`src/rtl/pe_pkg.sv`:
```
// Shared definitions for the result-memory reader: FSM states and the
// default depth of the 32-bit result memory.
package pe_pkg;

    localparam int MAX_MEM_SIZE_DEF = 128;

    typedef enum logic [2:0] {
        IDLE,
        READ,
        LOAD,
        SEND,
        DONE
    } state_t;

endpackage

```
`src/rtl/unpack4word.sv`:
```
// Combinational byte selector: picks one byte out of a 32-bit word.
// Counterpart of register4word; byte 0 is the least significant byte.
module unpack4word (
    input  logic [31:0] word,
    input  logic [1:0]  sel,
    output logic [7:0]  byte_out
);

    // Select byte sel of the word, LSB first.
    always_comb begin
        byte_out = word[7:0];
        case (sel)
            2'd0: byte_out = word[7:0];
            2'd1: byte_out = word[15:8];
            2'd2: byte_out = word[23:16];
            2'd3: byte_out = word[31:24];
            default: byte_out = word[7:0];
        endcase
    end

endmodule

```
`src/rtl/res_mem_reader.sv`:
```
// Result-memory reader: fetches num_words 32-bit words starting at base_adr
// (wrapping modulo the memory depth) and streams them out byte by byte over
// a valid/ready handshake, LSB first, with a running byte index.
module res_mem_reader
    import pe_pkg::*;
#(
    parameter int MAX_MEM_SIZE = MAX_MEM_SIZE_DEF,
    parameter int ADR_W        = 8
) (
    input  logic               clk,
    input  logic               rst,
    input  logic               start,
    input  logic [ADR_W-1:0]   base_adr,
    input  logic [ADR_W-1:0]   num_words,
    output logic               rd_en,
    output logic [ADR_W-1:0]   rd_adr,
    input  logic [31:0]        rd_data,
    output logic [7:0]         out_byte,
    output logic               out_valid,
    input  logic               out_ready,
    output logic [ADR_W+1:0]   out_index,
    output logic               busy,
    output logic               done
);

    // Memory depth at the width of the address sum, for the wrap modulo.
    localparam logic [ADR_W:0] MEM_SIZE = (ADR_W+1)'(MAX_MEM_SIZE);

    state_t             state;
    state_t             state_nxt;

    logic [ADR_W-1:0]   base_q;
    logic [ADR_W-1:0]   num_q;
    logic [ADR_W-1:0]   word_cnt;
    logic [1:0]         byte_cnt;
    logic [31:0]        word_q;

    logic [ADR_W:0]     adr_sum;
    logic [7:0]         sel_byte;
    logic               accept;
    logic               last_byte;
    logic               last_word;

    // The sum is one bit wider than an address so the wrap is exact.
    assign adr_sum   = {1'b0, base_q} + {1'b0, word_cnt};
    assign accept    = (state == SEND) && out_ready;
    assign last_byte = (byte_cnt == 2'd3);
    assign last_word = (word_cnt == num_q - ADR_W'(1));

    unpack4word u_unpack (
        .word     (word_q),
        .sel      (byte_cnt),
        .byte_out (sel_byte)
    );

    // State register.
    always_ff @(posedge clk or negedge rst) begin
        if (!rst) begin
            state <= IDLE;
        end else begin
            state <= state_nxt;
        end
    end

    // Next-state logic and state-decoded outputs.
    always_comb begin
        state_nxt = state;
        rd_en     = 1'b0;
        rd_adr    = '0;
        out_valid = 1'b0;
        out_byte  = '0;
        busy      = 1'b1;
        done      = 1'b0;
        case (state)
            IDLE: begin
                busy = 1'b0;
                if (start) begin
                    state_nxt = (num_words == '0) ? DONE : READ;
                end
            end
            READ: begin
                rd_en     = 1'b1;
                rd_adr    = ADR_W'(adr_sum % MEM_SIZE);
                state_nxt = LOAD;
            end
            LOAD: begin
                state_nxt = SEND;
            end
            SEND: begin
                out_valid = 1'b1;
                out_byte  = sel_byte;
                if (accept && last_byte) begin
                    state_nxt = last_word ? DONE : READ;
                end
            end
            DONE: begin
                done      = 1'b1;
                state_nxt = IDLE;
            end
            default: begin
                state_nxt = IDLE;
            end
        endcase
    end

    // Transfer bookkeeping: request capture, word fetch and byte counting.
    always_ff @(posedge clk or negedge rst) begin
        if (!rst) begin
            base_q    <= '0;
            num_q     <= '0;
            word_cnt  <= '0;
            byte_cnt  <= '0;
            word_q    <= '0;
            out_index <= '0;
        end else begin
            case (state)
                IDLE: begin
                    if (start) begin
                        base_q    <= base_adr;
                        num_q     <= num_words;
                        word_cnt  <= '0;
                        byte_cnt  <= '0;
                        out_index <= '0;
                    end
                end
                LOAD: begin
                    word_q   <= rd_data;
                    byte_cnt <= '0;
                end
                SEND: begin
                    if (accept) begin
                        byte_cnt  <= byte_cnt + 2'd1;
                        out_index <= out_index + (ADR_W+2)'(1);
                        if (last_byte) begin
                            word_cnt <= word_cnt + ADR_W'(1);
                        end
                    end
                end
                default: begin
                end
            endcase
        end
    end

endmodule

```
`config.mk`:
```
export PLATFORM = asap7
export DESIGN_NAME = res_mem_reader
export DESIGN_NICKNAME = d
export VERILOG_FILES = /design/src/rtl/pe_pkg.sv /design/src/rtl/unpack4word.sv /design/src/rtl/res_mem_reader.sv
export SDC_FILE = /design/constraint.sdc
export NUM_CORES = 1
export LEC_CHECK = 0
export ABC_AREA = 1
export ABC_CLOCK_PERIOD_IN_PS = 310
export BUFFER_PORTS_ARGS = -buffer_cell BUFx2_ASAP7_75t_R
export CAP_MARGIN = 0
export CORE_ASPECT_RATIO = 1.2
export CORE_MARGIN = 1.2
export CORE_UTILIZATION = 45
export CORNER = TC
export CTS_CLUSTER_SIZE = 40
export DETAILED_ROUTE_END_ITERATION = 10
export PLACE_DENSITY = 0.81
export SYNTH_ARGS = -nofsm -noshare
export SYNTH_HDL_FRONTEND = slang
export SYNTH_SLANG_ARGS = --single-unit
```
`constraint.sdc`:
```
# times in ps, capacitances in fF
create_clock -name clk -period 310 [get_ports clk]
set_input_delay 31 -clock clk [delete_from_list [all_inputs] [get_ports clk]]
set_output_delay 31 -clock clk [all_outputs]
set_load 0.5 [all_outputs]
```
==> results of run 1 <==
[routing by layer]
layer / GRT usage [%] / share of wire, % / vias to the layer above
M6: 0 / 0 / 0
M3: 18.6 / 54 / 285
M2: 16.0 / 32 / 2521
M7: 0 / 0 / -
M5: 2.88 / 3.8 / 0
M1: - / - / 1802
M4: 2.76 / 9.8 / 54
[where the power goes]
part	internal, W	switching [W]	leakage, nW
clock network	0.0000978	0.0000984	2.33
logic	0.000471	0.000448	40.5
registers	0.000432	0.000106	11.8
total	0.00100	0.000652	54.6
[tightest hold or removal path, stage by stage]
cell and delay, ps:
BUFx2 13, BUFx2 19, BUFx6f 35
[repair_timing]
action,in CTS,in global routing
endpoints found under the setup margin,12,12
pin swaps,8,4
gates resized for setup,8,6
setup buffers,3,3
endpoints found under the hold margin,63,13
hold buffers,45,13
[cells by family (layout without fill, tap and decap cells)]
group                    Yosys count  after routing
buffers and inverters             73            238
other                              2             71
flip-flops                        70             70
AO/OA/AOI/OAI                    116            116
adder cells (fa/ha/maj)            4              4
AND/OR/NAND/NOR                  158            158
XOR/XNOR                          13             13
[state kept, by name (all words and copies together) (netlist names)]
register / cells
word_q: 32
out_index: 10
num_q: 8
word_cnt: 8
base_q: 7
state: 3
byte_cnt: 2
[stage by stage]
stage          total power (W)  setup TNS [ps]  setup slack (ps)  area [um^2]  cells
4_1_cts                0.00164            -157             -55.3         77.7    747
6_report               0.00165            -158             -54.9         79.1    762
5_1_grt                0.00172            -201             -66.0         79.1    762
3_3_place_gp           0.00141               0              13.2         72.2    683
3_5_place_dp           0.00143               0              10.3         72.2    683
2_1_floorplan          0.00123           -3.81             -3.81         63.0    505
[cell type report]
class	instances	area, um^2
Multi-Input combinational cell	291	29.5
Timing Repair Buffer	166	12.8
Fill cell	647	51.0
Inverter	56	2.61
Sequential cell	70	26.5
Clock buffer	12	1.53
Tie cell	71	3.11
Clock inverter	4	0.306
Tap cell	92	2.68
[synth_stat cells, types with 2 or more instances]
cell type	instances	area [um^2]
NAND2x1	17	1.49
AOI21x1	15	1.75
BUFx2	15	1.09
AO22x1	6	0.787
DFFASRHQNx1	70	26.5
INVx1	54	2.36
NAND3x1	5	0.802
XNOR2x2	2	0.321
NOR2x1	70	6.12
OR2x2	2	0.175
AND3x2	2	0.204
OR3x1	17	1.49
AO21x1	57	4.99
NOR3x1	3	0.481
AND2x4	2	0.292
AND3x1	23	2.01
AND2x2	12	1.05
XOR2x2	11	1.76
OR4x1	2	0.204
NAND2x2	2	0.292
OAI21x1	14	1.63
FAx1	3	0.612
OA21x2	19	1.94
[worst min path at each step]
stage	end	start	slack [ps]	cells past startpoint
after floorplan	base_q[0]	rst	10	0
after global placement	word_q[11]	rst	47	1
after detailed placement	word_q[11]	rst	48	1
after CTS	num_q[4]	num_words[4]	0.9	3
after global routing	base_q[0]	base_adr[0]	0.2	3
final	word_q[29]	rst	-0.07	3
[layout by cell type, fill, tap and decap left out, types with 2 or more instances in the layout]
master       netlist  routed
INVx1             54      49
NAND3x1            5       5
INVx4              1       2
OR4x1              2       2
DFFASRHQNx1       70      70
INVx2              0       4
OR2x2              2       2
BUFx6f             1       4
TIEHIx1            1      70
BUFx10             0       3
BUFx2             15     133
AND2x4             2       2
NAND2x2            2       2
BUFx4              0       9
NAND2x1           17      17
OA21x2            19      19
NOR3x1             3       3
AND2x2            12      12
XNOR2x2            2       2
AOI21x1           15      15
NOR2x1            70      70
OR3x1             17      17
XOR2x2            11      11
BUFx3              1      29
AO21x1            57      57
OAI21x1           14      14
AO22x1             6       6
FAx1               3       3
AND3x1            23      23
INVx3              1       5
==> results.md, run 1 <==
- Simple-gate portion of the synthesized area: between 20% and 30%
- ANT cells: 0
- Main synth FF type: DFFASRHQNx1
- Synth Instances: 436
- Worst-path fanout max: 2
- DRC viols: 0
- Worst-path clk slew: 25 ps
- Pwr Density: 20,900 nW/um^2
- GRT Util Overall: 8.32%
- Fin. max-slew vios: 0
- 1st-iter DRT viols: 122
- Die Y: 15.0 um
- Post-synthesis cell type count: 36
- R2r startpoint: state[2]
- CP Depth: 9
- Sequential share of the synthesized area: approximately 44%
- Post-Synthesis Cell Area: 59.9 um^2
- Final Hold Vio Count: 2
- RSZ-0062 raised after global routing: yes
- M4 wire len: 128 um
- Synthesized area per cell: 0.137 um^2
- Final setup viols: 4
- Max stage delay on crit path: between 60 and 70 ps
- Critical Path RT: ~280 ps
- CORE AREA: 130 um^2
- Failing checks: hold timing, setup timing
- DR vias: between 4,000 and 5,000
- Worst setup EP type: output port
- Post-synthesis compound-gate area fraction: 19.7%
- Fmax: 2740 MHz
- Area Growth Syn to Fin: 32.1%
- Tmin final: 365 ps
- Detailed Route WL: 1310 um
- Outcome: finished with violations
- Ys Warns: 1
- Final Core Density: 60.8%
- Worst-skew pair later-pin latency: 63 ps
- M3 Routed Length: 711 um
- Final hold slack: -0.0744 ps
- Die span in x: 12.9 um
- Async SR Flop Fraction: 100%
- Final period util: 118%
- Post-synthesis adder-cell area fraction: 1.24%
- DRT Pass-1 Iters: 4
- CTS Buffer Depth: 2
- Antenna-violating nets left: 0
- Max-cap viol count: 0
- Root Driver: BUFx4
- Share of cells above drive strength 1: a little over a third
- Global route total overflow: 0
- Cell Chain, Critical Path: OR2x2 > OA21x2 > OA22x2 > MAJx2 > OAI21x1 > FAx1 > XOR2x2 > NOR2x1 > BUFx3
- Total clock sinks: 70
- Leak: about 55 nW
- GPL Wtd Cong: 0.606
- Port bufs: 79
- R2R setup slack: 10 ps
- Routed len/inst: about 1.7 um
- R2R cell count: 9
- Slowest CP cell: DFFASRHQNx1
- M2 WL: 419 um
- Layout Nets: 720
- #FFs+latches synth: 70
- Crit path DAT: ~330 ps
- TritonCTS clock tree: done
- Starting density of the core: 46.0%
- Worst hold path type: input pin to asynchronous set/reset pin
- Setup crit end: rd_adr[6]
- Startpoint Class: register
- Largest family of logic cells by synthesized area: simple AND/OR/NAND/NOR gates
- H-tree levels: 3
- Crit path from: word_cnt[0]
- Max VDD drop: 8.02 mV
- Io pins: slightly above 80
- Number of global-route vias before repair: ~4,600
- Global-route wire length before repair: 2090 um
- Clock buffer count from CTS: 9
- Post-route setup slack: -54.9 ps
- Critical path buffers and inverters: 1
- XOR/XNOR Fraction of Synth Area: 3.48%
- Die footprint: 194 um^2
- Cell row count: 46
- Setup Skew: 4.11 ps
- End of the worst register-to-register path: word_cnt[4]
- Relative slew slack: 67.7%
- Largest net degree at the start of global routing: between 50 and 60
- Slew @ Worst Pin: 103 ps
- Routed vias/inst: 6.12
- HPWL after DPL: 992 um
- Crit path max-delay family: flip-flops
- CP Class: register to output port
Note: power is estimated with default switching activity, not from simulation.
==> run 2: changes to the inputs <==
--- a/config.mk
+++ b/config.mk
@@ -7,8 +7,8 @@
 export LEC_CHECK = 0
 export ABC_AREA = 1
 export ABC_CLOCK_PERIOD_IN_PS = 310
-export BUFFER_PORTS_ARGS = -buffer_cell BUFx2_ASAP7_75t_R
-export CAP_MARGIN = 0
+export BUFFER_PORTS_ARGS = -buffer_cell BUFx4_ASAP7_75t_R
+export CAP_MARGIN = 20
 export CORE_ASPECT_RATIO = 1.2
 export CORE_MARGIN = 1.2
 export CORE_UTILIZATION = 45
==> run 2 against run 1 <==
Net effect:
- the run ends with setup timing unresolved
- sequential cell count is the same
- worst hold slack improved by 7.4 ps
- clock-buffer cell count unchanged
- non-clock buffer count is 11 lower
- global-route usage down 0.29 points
- power is 3.1% higher
- routed wire length shrank 3.4%
- clock skew shrank 0.51 ps
- worst setup slack got worse by 8.1 ps
- die area unchanged
- final cell count is 1.4% lower
- design area up 2.2%
- largest power group unchanged
==> results.md, run 2 (synthesized netlist as in run 1, its figures left out) <==
- Outcome: finished with violations
- Failing checks: setup timing
- DR vias: 4,541
- Antenna-violating nets left: 0
- Final Hold Vio Count: 0
- Finished Layout Cells: 751
- Layout Nets: 709
- Routed len/inst: 1.69 um
- Slew @ Worst Pin: approximately 170 ps
- Global-route wire length before repair: 2040 um
- Commonest cells after routing, fill and taps aside: BUFx4 (82), DFFASRHQNx1 (70), TIEHIx1 (70)
- CTS Buffer Depth: 2
- TritonCTS clock tree: done
- Reg with most FFs: word_q
- Number of global-route vias before repair: 4,524
- Die footprint: 194 um^2
- R2R cell count: 9
- Hold Path End: num_q[6]
- Final hold slack: 7.34 ps
- Io pins: 82
- Cell row count: 46
- Total clock sinks: 70
- 1st-iter DRT viols: 62
- CP Class: register to output port
- Max-cap viol count: 0
- Relative slew slack: 46.9%
- Final period util: 120%
- Max VDD drop: 7.89 mV
- Fmax: 2680 MHz
- Biggest regs: word_q: 32 flops, out_index: 10 flops
- GPL Wtd Cong: roughly 0.60
- Hold depth: 3
- Share of cells above drive strength 1: about 36%
- Post-Place Cells: 683
- Worst-path clk slew: 24 ps
- M4 wire len: 109 um
- Fillcell total: 672
- Worst-path fanout max: 2
- Setup Skew: 3.60 ps
- Largest net degree at the start of global routing: 71
- Setup_tns: -163 ps
- Global route total overflow: 0
- Critical Path RT: 279 ps
- GRT Util Overall: 8.03%
- Port bufs: 79
- Root Driver: BUFx4
- Fin. max-slew vios: 0
- Clock buffer count from CTS: 9
- Max FFs per register: 32
- Most common cell after layout, fill and taps aside: BUFx4
- Pwr Density: 21,100 nW/um^2
- Final setup viols: 6
- M3 Routed Length: 692 um
- ANT cells: 0
- Crit path DAT: between 300 and 400 ps
- Worst hold path type: input pin to register
- H-tree levels: 3
- Worst-skew pair later-pin latency: 63 ps
- Post-route setup slack: -63.0 ps
- M2 WL: 405 um
- CORE AREA: between 100 and 150 um^2
- Leak: between 50 and 60 nW
- Detailed Route WL: 1270 um
- Routed vias/inst: 6.05
- Die span in x: 12.9 um
- Die Y: 15.0 um
- Startpoint Class: register
- Hold path startpoint: num_words[6]
- Dpl ws: 3.49 ps
- HPWL after DPL: roughly 960 um
- R2r startpoint: state[2]
- Starting density of the core: 46.0%
- Worst setup EP type: output port
- DRT Pass-1 Iters: 4
- Tmin final: 373 ps
- RSZ-0062 raised after global routing: yes
- End of the worst register-to-register path: word_cnt[4]
- Area Growth Syn to Fin: 35.1%
- DRC viols: 0
- R2R setup slack: 13 ps
==> run 2: changes by cell type in the layout (fill, tap and decap cells not counted), moves of 2 or more <==
cell / previous run / this run
BUFx2: 133 / 43
BUFx3: 29 / 27
BUFx4: 9 / 82
BUFx4f: 0 / 6
BUFx6f: 4 / 6
==> run 2: repair_timing <==
action | 4_1_cts | 5_1_grt
hold buffers | 43 | 0
pin swaps | 8 | 5
setup buffers | 6 | 3
resized for setup | 11 | 10
setup endpoints to repair | 12 | 14
endpoints found under the hold margin | 50 | 0
==> run 2: metal layers <==
| layer | track usage, % | part of all wire [%] | vias up |
|---|---|---|---|
| M7 | 0 | 0 | - |
| M6 | 0 | 0 | 0 |
| M5 | 3.40 | 4.6 | 0 |
| M4 | 2.47 | 8.6 | 61 |
| M3 | 18.1 | 55 | 256 |
| M2 | 14.8 | 32 | 2444 |
| M1 | - | - | 1780 |
==> run 2: critical path, stage by stage (launching register included) <==
cell and delay, ps:
DFFASRHQNx1 65, OR2x2 30, OA21x2 18, OA22x2 28, MAJx2 28, OAI21x1 17
FAx1 21, XOR2x2 39, NOR2x1 10, BUFx4f 21
==> run 2: cell type report <==
cell class,count,area (um^2),area share [%]
clock buffers,12,1.50,1.86
clock inverters,4,0.321,0.397
inverters,56,2.64,3.26
multi-input cells,291,29.6,36.6
flip-flops and latches,70,26.5,32.8
well taps,92,2.68,3.32
tie cells,71,3.11,3.84
repair buffers,155,14.5,18.0
==> run 2: how the worst max path moves through the flow <==
stage	endpoint	cells after the start	startpoint	slack, ps
5_1_grt	rd_adr[6]	9	word_cnt[0]	-73
3_5_place_dp	rd_adr[6]	9	word_cnt[0]	3
2_1_floorplan	rd_adr[6]	9	word_cnt[0]	-4
3_3_place_gp	rd_adr[6]	9	word_cnt[0]	8
6_report	rd_adr[6]	9	word_cnt[0]	-63
4_1_cts	rd_adr[6]	9	base_q[0]	-61
==> run 2: power by group <==
part	switching (W)	internal [W]	total, W	leakage [nW]
Combinational	0.000454	0.000522	0.000976	45.0
Sequential	0.000104	0.000432	0.000536	11.8
Clock	0.0000979	0.0000952	0.000193	2.29
Total	0.000656	0.00105	0.00170	59.1
==> run 2: through the flow <==
stage	utilization (%)	power (W)	area (um^2)
finish	62.2	0.00170	80.9
detailed placement	57.2	0.00147	74.5
CTS	61.6	0.00169	80.1
global placement	57.2	0.00145	74.5
global route	62.2	0.00177	80.9
floorplan	-	0.00123	63.0
